--- src/rtl/alu_pkg.sv ---
// Shared ALU encodings and op decode for the operand stage and its forwarding muxes.
package alu_pkg;

  localparam int RBITS_DEFAULT = 5;

  localparam logic [1:0] ALU_OP_ADD = 2'b00;
  localparam logic [1:0] ALU_OP_SUB = 2'b01;
  localparam logic [1:0] ALU_OP_AND = 2'b10;

  typedef struct packed {
    logic cin;
    logic c2;
    logic inv_b;
  } alu_ctl_t;

  localparam alu_ctl_t CTL_ADD = '{cin: 1'b0, c2: 1'b1, inv_b: 1'b0};
  localparam alu_ctl_t CTL_SUB = '{cin: 1'b1, c2: 1'b1, inv_b: 1'b1};
  localparam alu_ctl_t CTL_AND = '{cin: 1'b0, c2: 1'b0, inv_b: 1'b0};

  // Reserved encodings fall back to ADD.
  function automatic alu_ctl_t decode_op(input logic [1:0] op);
    alu_ctl_t ctl;
    case (op)
      ALU_OP_ADD: ctl = CTL_ADD;
      ALU_OP_SUB: ctl = CTL_SUB;
      ALU_OP_AND: ctl = CTL_AND;
      default:    ctl = CTL_ADD;
    endcase
    return ctl;
  endfunction

endpackage

--- src/rtl/fwd_mux.sv ---
// Forwarding select for one source operand; EX/MEM beats MEM/WB, register 0 never forwards.
module fwd_mux
  import alu_pkg::*;
#(
  parameter int bus   = 8,
  parameter int rbits = RBITS_DEFAULT
) (
  input  logic [rbits-1:0] src_addr,
  input  logic [bus-1:0]   rf_data,
  input  logic             exm_wr,
  input  logic [rbits-1:0] exm_addr,
  input  logic [bus-1:0]   exm_data,
  input  logic             mwb_wr,
  input  logic [rbits-1:0] mwb_addr,
  input  logic [bus-1:0]   mwb_data,
  output logic [bus-1:0]   data
);

  logic src_nz_s;

  assign src_nz_s = (src_addr != {rbits{1'b0}});

  // Priority select between the two pending writes and the register file.
  always_comb begin
    data = rf_data;
    if (src_nz_s && exm_wr && (exm_addr == src_addr)) begin
      data = exm_data;
    end else if (src_nz_s && mwb_wr && (mwb_addr == src_addr)) begin
      data = mwb_data;
    end else begin
      data = rf_data;
    end
  end

endmodule

--- src/rtl/alu_operand_stage.sv ---
// ID/EX operand stage feeding the ALU. Define ALU_STAGE_FWD_EN for forwarding;
// otherwise the stage stalls on pending writes to a used source register.
module alu_operand_stage
  import alu_pkg::*;
#(
  parameter int bus   = 8,
  parameter int rbits = RBITS_DEFAULT
) (
  input  logic             clk,
  input  logic             rst,
  input  logic             in_valid,
  output logic             in_ready,
  input  logic [rbits-1:0] rs_addr,
  input  logic [rbits-1:0] rt_addr,
  input  logic [bus-1:0]   rs_data,
  input  logic [bus-1:0]   rt_data,
  input  logic [bus-1:0]   imm,
  input  logic             use_imm,
  input  logic [1:0]       op,
  input  logic [rbits-1:0] rd_addr,
  input  logic             exm_wr,
  input  logic [rbits-1:0] exm_addr,
  input  logic [bus-1:0]   exm_data,
  input  logic             mwb_wr,
  input  logic [rbits-1:0] mwb_addr,
  input  logic [bus-1:0]   mwb_data,
  input  logic             flush,
  output logic             out_valid,
  input  logic             out_ready,
  output logic [bus-1:0]   a,
  output logic [bus-1:0]   b,
  output logic             cin,
  output logic             c2,
  output logic [rbits-1:0] rd_out
);

  logic [bus-1:0] rs_val_s;
  logic [bus-1:0] rt_val_s;
  logic [bus-1:0] b_sel_s;
  logic [bus-1:0] b_fin_s;
  alu_ctl_t       ctl_s;
  logic           hazard_s;
  logic           capture_s;

`ifdef ALU_STAGE_FWD_EN
  fwd_mux #(.bus(bus), .rbits(rbits)) u_fwd_rs (
    .src_addr(rs_addr), .rf_data(rs_data),
    .exm_wr(exm_wr), .exm_addr(exm_addr), .exm_data(exm_data),
    .mwb_wr(mwb_wr), .mwb_addr(mwb_addr), .mwb_data(mwb_data),
    .data(rs_val_s)
  );

  fwd_mux #(.bus(bus), .rbits(rbits)) u_fwd_rt (
    .src_addr(rt_addr), .rf_data(rt_data),
    .exm_wr(exm_wr), .exm_addr(exm_addr), .exm_data(exm_data),
    .mwb_wr(mwb_wr), .mwb_addr(mwb_addr), .mwb_data(mwb_data),
    .data(rt_val_s)
  );

  assign hazard_s = 1'b0;
`else
  logic rs_hit_s;
  logic rt_hit_s;
  logic unused_data_s;

  assign rs_val_s = rs_data;
  assign rt_val_s = rt_data;
  assign rs_hit_s = (rs_addr != {rbits{1'b0}}) &&
                    ((exm_wr && (exm_addr == rs_addr)) || (mwb_wr && (mwb_addr == rs_addr)));
  assign rt_hit_s = (rt_addr != {rbits{1'b0}}) &&
                    ((exm_wr && (exm_addr == rt_addr)) || (mwb_wr && (mwb_addr == rt_addr)));
  // rt only matters when operand B actually comes from the register file.
  assign hazard_s = rs_hit_s || (rt_hit_s && !use_imm);
  assign unused_data_s = ^{exm_data, mwb_data};
`endif

  assign ctl_s     = decode_op(op);
  assign b_sel_s   = use_imm ? imm : rt_val_s;
  assign b_fin_s   = ctl_s.inv_b ? ~b_sel_s : b_sel_s;
  assign in_ready  = (!out_valid || out_ready) && !hazard_s;
  assign capture_s = in_valid && in_ready && !flush;

  // Output bundle register: reset, then flush, then capture, then drain.
  always_ff @(posedge clk) begin
    if (rst) begin
      out_valid <= 1'b0;
      a         <= {bus{1'b0}};
      b         <= {bus{1'b0}};
      cin       <= 1'b0;
      c2        <= 1'b0;
      rd_out    <= {rbits{1'b0}};
    end else if (flush) begin
      out_valid <= 1'b0;
    end else if (capture_s) begin
      out_valid <= 1'b1;
      a         <= rs_val_s;
      b         <= b_fin_s;
      cin       <= ctl_s.cin;
      c2        <= ctl_s.c2;
      rd_out    <= rd_addr;
    end else if (out_valid && out_ready) begin
      out_valid <= 1'b0;
    end else begin
      out_valid <= out_valid;
    end
  end

endmodule

--- config.mk ---
export PLATFORM = asap7
export DESIGN_NAME = alu_operand_stage
export DESIGN_NICKNAME = d
export VERILOG_FILES = /design/src/rtl/alu_pkg.sv /design/src/rtl/fwd_mux.sv /design/src/rtl/alu_operand_stage.sv
export SDC_FILE = /design/constraint.sdc
export NUM_CORES = 1
export LEC_CHECK = 0
export BUFFER_PORTS_ARGS = -buffer_cell BUFx2_ASAP7_75t_R
export CAP_MARGIN = 20
export CORE_MARGIN = 1
export CORE_UTILIZATION = 49
export CORNER = TC
export CTS_CLUSTER_DIAMETER = 50
export DETAILED_ROUTE_END_ITERATION = 10
export HOLD_SLACK_MARGIN = 10.0
export PLACE_DENSITY = 0.93
export SYNTH_ARGS = -nofsm -noshare
export SYNTH_HDL_FRONTEND = slang
export SYNTH_SLANG_ARGS = --single-unit
export TNS_END_PERCENT = 100
--- constraint.sdc ---
# times in ps, capacitances in fF
create_clock -name clk -period 870 [get_ports clk]
set_input_delay 174 -clock clk [delete_from_list [all_inputs] [get_ports clk]]
set_output_delay 174 -clock clk [all_outputs]
set_load 2 [all_outputs]
# Word-level counts from Yosys, hierarchy flattened
# Cells that the tools add are included.
# word_totals
regBits,24
inputBits,75
out_inout_bits,25
word_cells,43
# op_classes
eq_ne,6
n_mux,5
n_bitwise,2
n_reduce_logical,24
# ops
operator,count
$eq A5 B5 Y1,4
$mux W8,2
$logic_and A1 B1 Y1,11
$reduce_bool A5 Y1,2
$not A8 Y8,1
$pmux W3 S2,1
$logic_not A1 Y1,4
$logic_or A1 B1 Y1,4
$eq A2 B1 Y1 const B,1
$eq A2 B2 Y1 const B,1
$mux W1,2
$reduce_and A2 Y1,1
$reduce_bool A2 Y1,1
$reduce_or A2 Y1,1
$not A1 Y1,1

# Logic depth before layout (Yosys ltp)
# Gate-level depths: netlist of run 1.
# logic_depth
word_depth,11
depth_mapped,7
ltp_nobuf,6

# Worst setup path after synthesis of run 1
# No wires, ideal clock.
# synth_path
path_kind,input-to-output
startpoint,in rt_addr[4]
endpoint,out in_ready
t_arrival_ps,370.5
required_ps,696.0
path_slack_ps,325.5
stages,6
path_buffers,1
cell_sequence,XNOR2x2 > AND4x1 > AO32x1 > AOI221x1 > BUFx6f > AND2x2
# synth_between
elab_chain_cells,8
word_cells_on_any_way,11
classes_between,eq/ne (2); reduce/logical (9)
# synth_rtl
item,line_no,source
"start, declared",alu_operand_stage.sv:14,"input logic [rbits-1:0] rt_addr,"
$eq A5 B5 Y1,alu_operand_stage.sv:71,((exm_wr && (exm_addr == rt_addr)) || (mwb_wr && (mwb_addr == rt_addr)));
$logic_and A1 B1 Y1,alu_operand_stage.sv:71,
$logic_or A1 B1 Y1,alu_operand_stage.sv:71,
$logic_and A1 B1 Y1 *,alu_operand_stage.sv:70,assign rt_hit_s = (rt_addr != {rbits{1'b0}}) &&
$logic_and A1 B1 Y1 *,alu_operand_stage.sv:73,assign hazard_s = rs_hit_s || (rt_hit_s && !use_imm);
$logic_or A1 B1 Y1 *,alu_operand_stage.sv:73,
$logic_not A1 Y1 *,alu_operand_stage.sv:80,assign in_ready = (!out_valid || out_ready) && !hazard_s;
$logic_and A1 B1 Y1 *,alu_operand_stage.sv:80,
"end, declared",alu_operand_stage.sv:12,"output logic in_ready,"
# Mark *: on every way between the ends. The rest lies on a longest branch, timed or not.

# Worst setup path in the final report of run 1
# layout_path
startpoint,in rt_addr[3]
endpoint,out in_ready
# Same word-level chain as after synthesis.

==> results of run 1 <==
routing by layer:
layer / vias up / global-route usage [%] / routed length [um]
M1: 750 / - / -
M5: 0 / 3.87 / 36
M3: 131 / 15.7 / 217
M4: 38 / 4.18 / 62
M6: 0 / 0 / 0
M7: - / 0 / 0
M2: 876 / 15.3 / 161
stage by stage:
stage / hold slack [ps] / instance area (sq um) / cells
final: 57.7 / 29.2 / 304
after global placement: 58.6 / 28.9 / 300
after global routing: 59.7 / 29.2 / 304
after detailed placement: 59.0 / 28.9 / 300
after floorplan: 55.8 / 22.3 / 176
after CTS: 57.9 / 29.2 / 304
worst paths after layout:
check                                 from  endpoint  slack (ps)  depth (start not counted)
worst max register to register   out_valid      b[0]         616                          5
worst min-delay path                    c2        c2          58                          1
worst max-delay path            rt_addr[3]  in_ready         306                          8
worst min register to register          c2        c2          58                          1
cell type report:
type	instances	area share, %
flip-flops and latches	24	23.9
clock inverters	1	0.249
clock buffers	3	0.748
multi-input cells	113	44.6
well taps	48	4.79
repair buffers	84	21.0
inverters	31	4.64
sequential cells by signal, summed over array words and instances (netlist names):
signal	flops
cin	1
out_valid	1
a	8
c2	1
b	8
rd_out	5
power breakdown:
part,switching [mW],leakage (nW),internal [mW]
logic,0.0119,18.7,0.0169
clock network,0.0102,0.281,0.00409
registers,0.000770,5.39,0.0355
total,0.0228,24.4,0.0565
critical path, stage by stage:
cell and delay [ps]:
BUFx2_ASAP7_75t_R 20, XNOR2x2_ASAP7_75t_R 36, AND2x2_ASAP7_75t_R 18, AO32x1_ASAP7_75t_R 30, AOI221x1_ASAP7_75t_R 16, BUFx3_ASAP7_75t_R 42
AND2x2_ASAP7_75t_R 31, BUFx2_ASAP7_75t_R 21
cell usage in the layout (no fill, tap or decap):
master / Yosys / routed
INVx3_ASAP7_75t_R: 0 / 1
AND2x2_ASAP7_75t_R: 11 / 11
NOR2x1_ASAP7_75t_R: 4 / 4
BUFx2_ASAP7_75t_R: 4 / 86
AND4x1_ASAP7_75t_R: 5 / 5
AO21x1_ASAP7_75t_R: 28 / 28
BUFx3_ASAP7_75t_R: 0 / 1
AOI221x1_ASAP7_75t_R: 1 / 1
OA21x2_ASAP7_75t_R: 1 / 1
XNOR2x1_ASAP7_75t_R: 3 / 3
AND5x1_ASAP7_75t_R: 2 / 2
XNOR2x2_ASAP7_75t_R: 24 / 24
AO32x1_ASAP7_75t_R: 1 / 1
AO21x2_ASAP7_75t_R: 2 / 2
DFFHQNx1_ASAP7_75t_R: 24 / 24
OA211x2_ASAP7_75t_R: 22 / 22
INVx1_ASAP7_75t_R: 31 / 31
NAND2x2_ASAP7_75t_R: 1 / 1
OR5x1_ASAP7_75t_R: 1 / 1
NAND2x1_ASAP7_75t_R: 3 / 3
AOI211x1_ASAP7_75t_R: 1 / 1
OR4x1_ASAP7_75t_R: 1 / 1
AND3x1_ASAP7_75t_R: 2 / 2
logic make-up after synthesis:
family	count (synthesis)	synth area share [%]
AO/OA/AOI/OAI	56	26.1
buffers and inverters	39	10.0
AND/OR/NAND/NOR	30	12.8
XOR/XNOR	27	19.6
flip-flops	24	31.4
==> metrics.txt, run 1 <==
synthesized flop and latch total 24; overall track demand over capacity in global routing around 7.9%; fraction of the yosys area taken by sequential cells 31.4%; buffer count from post-CTS setup fixing 0; horizontal die dimension 8.74 um; core area ~43 sq um; deepest level of the CTS H-tree 1; crit share post-route between 60 and 70%; iteration count of the initial detailed-routing pass 3; maximum frequency from static timing analysis roughly 1800 MHz; half-perimeter wire length of the detailed placement result between 400 and 500 um; clock-pin slew of the registers on the worst-case setup and hold paths ~42 ps; TritonCTS clock tree built; total clock sinks 24; vertical die dimension approximately 9 um; average wire per cell in the routed design between 1.5 and 2 um; number of buffers inserted during clock tree synthesis 3; Gate Count Post-Synth between 150 and 200; final RePlAce weighted congestion ~0.51; first-pass GRT wire length between 700 and 800 um; Yosys Warn Count 1; headroom to the max-slew limit a little under half; startpoint class of the critical path input pin; RSZ-0062 raised after global routing no; Nets 332; Power per Cell Area 2720 nW/um^2; Setup WS post-layout approximately 310 ps; classification of the worst setup path input pin to primary output; element type at the critical path end primary output; post-route core utilization between 60% and 70%; top cells by area, synth DFFHQNx1_ASAP7_75t_R 31%, XNOR2x2_ASAP7_75t_R 17%, OA211x2_ASAP7_75t_R 12%, AO21x1_ASAP7_75t_R 11%, INVx1_ASAP7_75t_R 6.1%; total negative setup slack 0 ps; top cell type's share of synthesized area a little under a third; Worst Skew 3.89 ps; ys flop type DFFHQNx1_ASAP7_75t_R; Hold Path Class flop to flop; clock period minus worst slack around 560 ps; proportion of layout cells with a drive suffix above 1 58.2%; pin count of the biggest net entering global routing 27; I/O pin total 100; library cells used by synthesis 22; total nets after synthesis between 200 and 300; vias in the first global route 1,802; outcome finished clean; Hold Buf Count CTS 0; total global routing overflow 0; Slew @ Worst Pin about 170 ps; IO buf count 83; Design Power 79.4 uW; Site Rows 24; detailed-route via count 1,795; total length of routed wires 478 um; top cell type by total area after synthesis DFFHQNx1_ASAP7_75t_R; cell with the most instances after synthesis INVx1_ASAP7_75t_R; total setup violations reported at the end of the flow 0; vias per std cell around 5.9; number of nets still failing antenna checks after routing 0; multi-input combinational cell area 13.0 sq um; final hold violation count 0; maximum fanout along the worst path 26; minimum setup slack after placement approximately 300 ps; Synth top cells by count 31 x INVx1_ASAP7_75t_R, 28 x AO21x1_ASAP7_75t_R, 24 x DFFHQNx1_ASAP7_75t_R, 24 x XNOR2x2_ASAP7_75t_R, 22 x OA211x2_ASAP7_75t_R; storage element area between 6 and 7 sq um; Starting DRT DRC Count 16; Synth Cell Area between 20 and 25 sq um; number of remaining DRC errors 0; async set or reset register ratio after synthesis 0%; worst vdd rail ir drop 0.649 mV; WP data arrival roughly 400 ps; starting utilization of the core area between 50% and 60%; mean instance size in the synthesized netlist ~0.13 sq um; Max Root-Sink Buffers 2; die footprint ~76 sq um; pins over their slew limit 0; post-cts repair resize count 0; number of fill cells in the layout approximately 270; diode insertion count for antenna repair 0; clock latency reported for the late side of the worst-skew pair between 40 and 50 ps; Req. time, crit path slightly below 700 ps; maximum capacitance violations 0; buffer type at the clock tree root BUFx2_ASAP7_75t_R; area added between synthesis and finish 31.2%; P_leak 24.4 nW
Note: power is estimated with default switching activity, not from simulation.
==> inputs of run 2 (changes only) <==
- ABC_AREA: not set -> 1
- PLACE_DENSITY: 0.93 -> 0.89
- clock period: 870 -> 590 ps (I/O delays scaled with it)
==> metrics.txt, run 2 <==
number of nets still failing antenna checks after routing 0 (unchanged); most common cell after layout, fill and taps aside BUFx2_ASAP7_75t_R (unchanged); first-pass GRT wire length 818 um (was 791 um); core area 55.1 sq um (was 43.4 sq um); Power per Cell Area 3710 nW/um^2 (was 2720 nW/um^2); maximum frequency from static timing analysis about 2500 MHz; final RePlAce weighted congestion 0.488 (was 0.513); Synth top cells by count 44 x INVx1_ASAP7_75t_R, 24 x DFFHQNx1_ASAP7_75t_R, 24 x XOR2x2_ASAP7_75t_R (was 31 x INVx1_ASAP7_75t_R, 28 x AO21x1_ASAP7_75t_R, 24 x DFFHQNx1_ASAP7_75t_R, 24 x XNOR2x2_ASAP7_75t_R, 22 x OA211x2_ASAP7_75t_R); total clock sinks 24 (unchanged); Starting DRT DRC Count 16 (unchanged); total nets after synthesis 303 (was 251); Slew @ Worst Pin 214 ps (was 168 ps); number of buffers inserted during clock tree synthesis 3 (unchanged); maximum fanout along the worst path 3 (was 26); worst vdd rail ir drop 0.882 mV (was 0.649 mV); top cells by area, synth DFFHQNx1_ASAP7_75t_R 25%, XOR2x2_ASAP7_75t_R 14%, NOR2x2_ASAP7_75t_R 12%, OAI21x1_ASAP7_75t_R 9.5%, NOR2x1_ASAP7_75t_R 7.1% (was DFFHQNx1_ASAP7_75t_R 31%, XNOR2x2_ASAP7_75t_R 17%, OA211x2_ASAP7_75t_R 12%, AO21x1_ASAP7_75t_R 11%, INVx1_ASAP7_75t_R 6.1%); Nets 384 (was 332); library cells used by synthesis 19 (was 22); pins over their slew limit 0 (unchanged); detailed-route via count 1,877 (was 1,795); top cell type by total area after synthesis DFFHQNx1_ASAP7_75t_R (unchanged); proportion of layout cells with a drive suffix above 1 52.6% (was 58.2%); Req. time, crit path 472 ps (was 696 ps); # placed instances 358 (was 300); Max Root-Sink Buffers 2 (unchanged); startpoint of the most critical hold path b[0] (was c2); buffer type at the clock tree root BUFx2_ASAP7_75t_R (unchanged); classification of the worst setup path input pin to primary output (unchanged); top cell type's share of synthesized area 24.7% (was 31.4%); pin count of the biggest net entering global routing 46 (was 27); area added between synthesis and finish 25.2% (was 31.2%); total global routing overflow 0 (unchanged); half-perimeter wire length of the detailed placement result 436 um (was 401 um); maximum capacitance violations 0 (unchanged); total length of routed wires 485 um (was 478 um); final hold violation count 0 (unchanged); non-filler instance count after layout 362 (was 304); total negative setup slack 0 ps (unchanged); fraction of the yosys area taken by sequential cells 24.7% (was 31.4%); element type at the critical path end primary output (unchanged); diode insertion count for antenna repair 0 (unchanged); I/O pin total 100 (unchanged); Site Rows 27 (was 24); wire length the detailed router placed on M2 172 um (was 161 um); Yosys Warn Count 1 (unchanged); vias per std cell 5.19 (was 5.90); average wire per cell in the routed design 1.34 um (was 1.57 um); mean instance size in the synthesized netlist 0.124 sq um (was 0.127 sq um); Synth Cell Area 28.3 sq um (was 22.3 sq um); synthesized flop and latch total 24 (unchanged); clock latency reported for the late side of the worst-skew pair 49 ps (about the same); wire length on M3 214 um (was 217 um); launch instance of the worst register-to-register path out_valid (unchanged); Gate Count Post-Synth 228 (was 176); leading cell types in the layout, fill and taps excluded 86 x BUFx2_ASAP7_75t_R, 44 x INVx1_ASAP7_75t_R, 24 x XOR2x2_ASAP7_75t_R, 24 x DFFHQNx1_ASAP7_75t_R (was 86 x BUFx2_ASAP7_75t_R, 31 x INVx1_ASAP7_75t_R, 28 x AO21x1_ASAP7_75t_R); P_leak 27.3 nW (was 24.4 nW); die footprint 92.3 sq um (was 76.4 sq um); Hold Buf Count CTS 0 (unchanged); number of cells on the worst reg-to-reg path 5 (unchanged); clock period minus worst slack between 300 and 400 ps; cell with the most instances after synthesis INVx1_ASAP7_75t_R (unchanged); deepest level of the CTS H-tree 1 (unchanged); headroom to the max-slew limit 33.2% (was 47.5%); startpoint class of the critical path input pin (unchanged); hold depth 2 (was 1); clock-pin slew of the registers on the worst-case setup and hold paths 41 ps (was 42 ps); TritonCTS clock tree built (unchanged); vias in the first global route 2,004 (was 1,802); crit share post-route between 60% and 70%; number of remaining DRC errors 0 (unchanged); iteration count of the initial detailed-routing pass 2 (was 3); WP data arrival 278 ps (was 390 ps); horizontal die dimension 9.61 um (was 8.74 um); RSZ-0062 raised after global routing no (unchanged); largest registers in the final layout a x8, b x8, rd_out x5 (unchanged); starting utilization of the core area 51.4% (was 51.3%); source of the critical timing path rt_addr[1] (was rt_addr[3]); IO buf count 83 (unchanged); Worst Skew 3.42 ps (was 3.89 ps); M4 Routed Length 55 um (was 62 um); vertical die dimension 9.61 um (was 8.74 um); total setup violations reported at the end of the flow 0 (unchanged); overall track demand over capacity in global routing 6.89% (was 7.95%); buffer count from post-CTS setup fixing 0 (unchanged); outcome finished clean (unchanged); async set or reset register ratio after synthesis 0% (unchanged); ys flop type DFFHQNx1_ASAP7_75t_R (unchanged); post-cts repair resize count 0 (unchanged); Hold Path Class flop to flop (unchanged)
-- run 2: changes by cell type after synthesis, sizes merged, moves of 4 or more --
cell / change
XOR2: +24
AND2: +12
XNOR2: -27
INV: +15
OAI21: +23
NAND3: +5
NAND2: +5
NOR2: +42
AOI21: +4
NOR3: +5
OA211: -22
AO21: -21
AND4: -5
-- run 2: routing by layer --
metal | track usage [%] | vias to the layer above | share of wire, %
M7 | 0 | - | 0
M6 | 0 | 0 | 0
M5 | 3.48 | 0 | 8.7
M4 | 3.06 | 39 | 11
M3 | 13.9 | 103 | 44
M2 | 13.2 | 897 | 35
M1 | - | 838 | -
-- run 2: final timing paths --
kind	slack, ps	end
worst max-delay path	194	in_ready
worst min-delay path	68	b[0]
worst max register to register	304	b[7]
worst min register to register	68	b[0]
-- run 2: area by class of cell --
| class | instances | area, sq um |
|---|---|---|
| Tap cell | 54 | 1.57 |
| Inverter | 46 | 2.04 |
| Timing Repair Buffer | 84 | 6.14 |
| Multi-Input combinational cell | 150 | 18.4 |
| Sequential cell | 24 | 7.00 |
| Clock inverter | 1 | 0.0729 |
| Fill cell | 314 | 19.6 |
| Clock buffer | 3 | 0.219 |
-- run 2: cells by family after synthesis --
group                     share of synthesized area (%)
and+or+nand+nor                                    36.7
buffers and inverters                              10.3
AOI/OAI and AO/OA                                  14.7
xor gates and xnor gates                           13.6
DFF                                                24.7
-- run 2: critical path, stage by stage --
cell	delay, ps
BUFx2_ASAP7_75t_R	22
XOR2x2_ASAP7_75t_R	36
NOR2x1_ASAP7_75t_R	14
NAND3x1_ASAP7_75t_R	16
AOI21x1_ASAP7_75t_R	22
NOR3x1_ASAP7_75t_R	23
BUFx2_ASAP7_75t_R	26
-- run 2: power by group --
part	switching (mW)	internal (mW)
clock	0.0149	0.00602
combinational	0.0275	0.0284
sequential	0.00203	0.0525
total	0.0445	0.0869
-- run 2: metrics by stage --
stage,setup WS (ps),util [%],area (sq um),hold WS [ps],power [mW]
4_1_cts,191,64.4,35.5,68.6,0.133
6_report,194,64.4,35.5,68.2,0.131
3_3_place_gp,178,63.8,35.2,69.7,0.112
2_1_floorplan,246,-,28.3,68.6,0.0989
3_5_place_dp,171,63.8,35.2,69.9,0.113
5_1_grt,187,64.4,35.5,68.5,0.136
==> inputs of run 3 (changes only) <==
- ABC_AREA: 1 -> 0
- CORE_UTILIZATION: 49 -> 41
- PLACE_DENSITY: 0.89 -> 0.84
- clock period: 590 -> 361 ps (I/O delays scaled with it)
==> metrics.txt, run 3 (synthesized netlist as in run 1, its figures left out) <==
number of cells on the worst reg-to-reg path 5 (unchanged); total global routing overflow 0 (unchanged); Starting DRT DRC Count 17 (was 16); Slew @ Worst Pin 127 ps (was 214 ps); top cell family by delay on the critical path simple AND/OR/NAND/NOR gates (unchanged); Nets 335 (was 384); area added between synthesis and finish 32.9% (was 25.2%); maximum fanout along the worst path 3 (unchanged); headroom to the max-slew limit 60.4% (was 33.2%); leading cell types in the layout, fill and taps excluded 86 x BUFx2_ASAP7_75t_R, 31 x INVx1_ASAP7_75t_R, 28 x AO21x1_ASAP7_75t_R (was 86 x BUFx2_ASAP7_75t_R, 44 x INVx1_ASAP7_75t_R, 24 x XOR2x2_ASAP7_75t_R, 24 x DFFHQNx1_ASAP7_75t_R); first-pass GRT wire length 794 um (was 818 um); clock latency reported for the late side of the worst-skew pair 49 ps (about the same); average wire per cell in the routed design 1.55 um (was 1.34 um); P_sw 53.6 uW (was 44.5 uW); pins over their slew limit 0 (unchanged); element type at the critical path end primary output (unchanged); worst hold slack after final layout 31.1 ps (was 68.2 ps); worst vdd rail ir drop 1.40 mV (was 0.882 mV); most common cell after layout, fill and taps aside BUFx2_ASAP7_75t_R (unchanged); critical path's slowest cell OR5x1_ASAP7_75t_R (was XOR2x2_ASAP7_75t_R); buffer count from post-CTS setup fixing 0 (unchanged); WP data arrival 259 ps (was 278 ps); slowest stage delay, CP 50 ps (was 36 ps); I/O pin total 100 (unchanged); CP dominant cell by count BUFx2_ASAP7_75t_R (unchanged); buffer type at the clock tree root BUFx2_ASAP7_75t_R (unchanged); Combinational Power Share 37.2% (was 42.6%); vias in the first global route 1,908 (was 2,004); P_leak 24.8 nW (was 27.3 nW); classification of the worst setup path input pin to primary output (unchanged); overall track demand over capacity in global routing 6.89% (about the same); # placed instances 309 (was 358); non-filler instance count after layout 312 (was 362); core area 53.5 sq um (was 55.1 sq um); number of buffers inserted during clock tree synthesis 3 (unchanged); M4 Routed Length 63 um (was 55 um); post-route core utilization 55.3% (was 64.4%); Setup WS post-layout 29.7 ps (was 194 ps); proportion of layout cells with a drive suffix above 1 58.5% (was 52.6%); Hold Path Class input pin to flop (was flop to flop); clock period minus worst slack 331 ps; number of nets still failing antenna checks after routing 0 (unchanged); post-cts repair resize count 0 (unchanged); total length of routed wires 484 um (was 485 um); TritonCTS clock tree built (unchanged); largest registers in the final layout a x8, b x8, rd_out x5 (unchanged); proportion of total power due to net switching 28.3% (was 33.8%); clock-pin slew of the registers on the worst-case setup and hold paths 40 ps (was 41 ps); detailed-route via count 1,786 (was 1,877); total negative setup slack 0 ps (unchanged); diode insertion count for antenna repair 0 (unchanged); outcome finished clean (unchanged); Max Root-Sink Buffers 2 (unchanged); internal power 136 uW (was 86.9 uW); deepest level of the CTS H-tree 1 (unchanged); vertical die dimension 9.37 um (was 9.61 um); final hold violation count 0 (unchanged); wire length on M3 217 um (was 214 um); RSZ-0062 raised after global routing no (unchanged); Hold Buf Count CTS 0 (unchanged); IO buf count 83 (unchanged); number of fill cells in the layout 315 (was 314); total clock sinks 24 (unchanged); sequential fraction of design power 46.2% (was 41.5%); Worst Skew 4.50 ps (was 3.42 ps); maximum capacitance violations 0 (unchanged); number of stages on the worst setup path 7 (unchanged); cell chain of the critical path BUFx2 -> OR5x1 -> OA211x2 -> AND5x1 -> INVx1 -> AND2x2 -> BUFx2 (was BUFx2 -> XOR2x2 -> NOR2x1 -> NAND3x1 -> AOI21x1 -> NOR3x1 -> BUFx2); proportion of power drawn by the clock network 16.7% (was 15.9%); pin count of the biggest net entering global routing 24 (was 46); number of buffers and inverters on the critical path 3 (was 2); starting utilization of the core area 41.6% (was 51.4%); final RePlAce weighted congestion 0.516 (was 0.488); startpoint class of the critical path input pin (unchanged); maximum frequency from static timing analysis between 3000 and 4000 MHz; wire length the detailed router placed on M2 172 um (unchanged); die footprint 87.8 sq um (was 92.3 sq um); total setup violations reported at the end of the flow 0 (unchanged); horizontal die dimension 9.37 um (was 9.61 um); half-perimeter wire length of the detailed placement result 415 um (was 436 um); Site Rows 27 (unchanged); crit share post-route 91.8%; iteration count of the initial detailed-routing pass 3 (was 2); hold depth 2 (unchanged); Power per Cell Area 6400 nW/um^2 (was 3710 nW/um^2); minimum setup slack after placement 6.03 ps (was 171 ps); number of remaining DRC errors 0 (unchanged); Req. time, crit path 289 ps (was 472 ps); vias per std cell 5.72 (was 5.19)
[run 3: changes by cell type in the layout (fill, tap and decap cells not counted), moves of 7 or more]
cell                 previous run  this run
AND2x4_ASAP7_75t_R              7         0
AO21x1_ASAP7_75t_R              9        28
INVx1_ASAP7_75t_R              44        31
NOR2x1_ASAP7_75t_R             23         4
NOR2x2_ASAP7_75t_R             23         0
OA211x2_ASAP7_75t_R             0        22
OAI21x1_ASAP7_75t_R            23         0
XNOR2x2_ASAP7_75t_R             0        24
XOR2x2_ASAP7_75t_R             24         0
[run 3: layer usage]
layer	vias to the layer above	track usage, %	share of wire (%)
M7	-	0	0
M5	0	3.43	6.4
M6	0	0	0
M3	116	13.8	45
M2	878	12.8	36
M4	37	3.75	13
M1	755	-	-
[run 3: layout make-up]
cell class                 instances  area (sq um)  area share [%]
multi-input combinational        113          13.0            44.1
timing repair buffer              87          6.40            21.6
inverter                          31          1.36            4.58
clock buffer                       3         0.219           0.739
tap                               54          1.57            5.32
sequential                        24          7.00            23.6
[run 3: final timing paths]
path                            endpoint  slack [ps]        from
worst max register to register      b[3]         114   out_valid
worst min-delay path                  c2          31         rst
worst max-delay path            in_ready          30  rs_addr[4]
worst min register to register        c2          59          c2
[run 3: stage by stage]
stage	power [mW]	instance area, sq um
floorplan	0.139	22.3
global placement	0.161	29.4
detailed placement	0.162	29.4
CTS	0.190	29.6
global route	0.195	29.6
finish	0.189	29.6
[run 3: power by group through the flow]
stage	clock (mW)	sequential [mW]	combinational, mW
after floorplan	0	0.0908	0.0483
after global placement	0	0.0909	0.0700
after detailed placement	0	0.0910	0.0708
after CTS	0.0319	0.0874	0.0709
after global routing	0.0336	0.0877	0.0736
final	0.0316	0.0874	0.0704
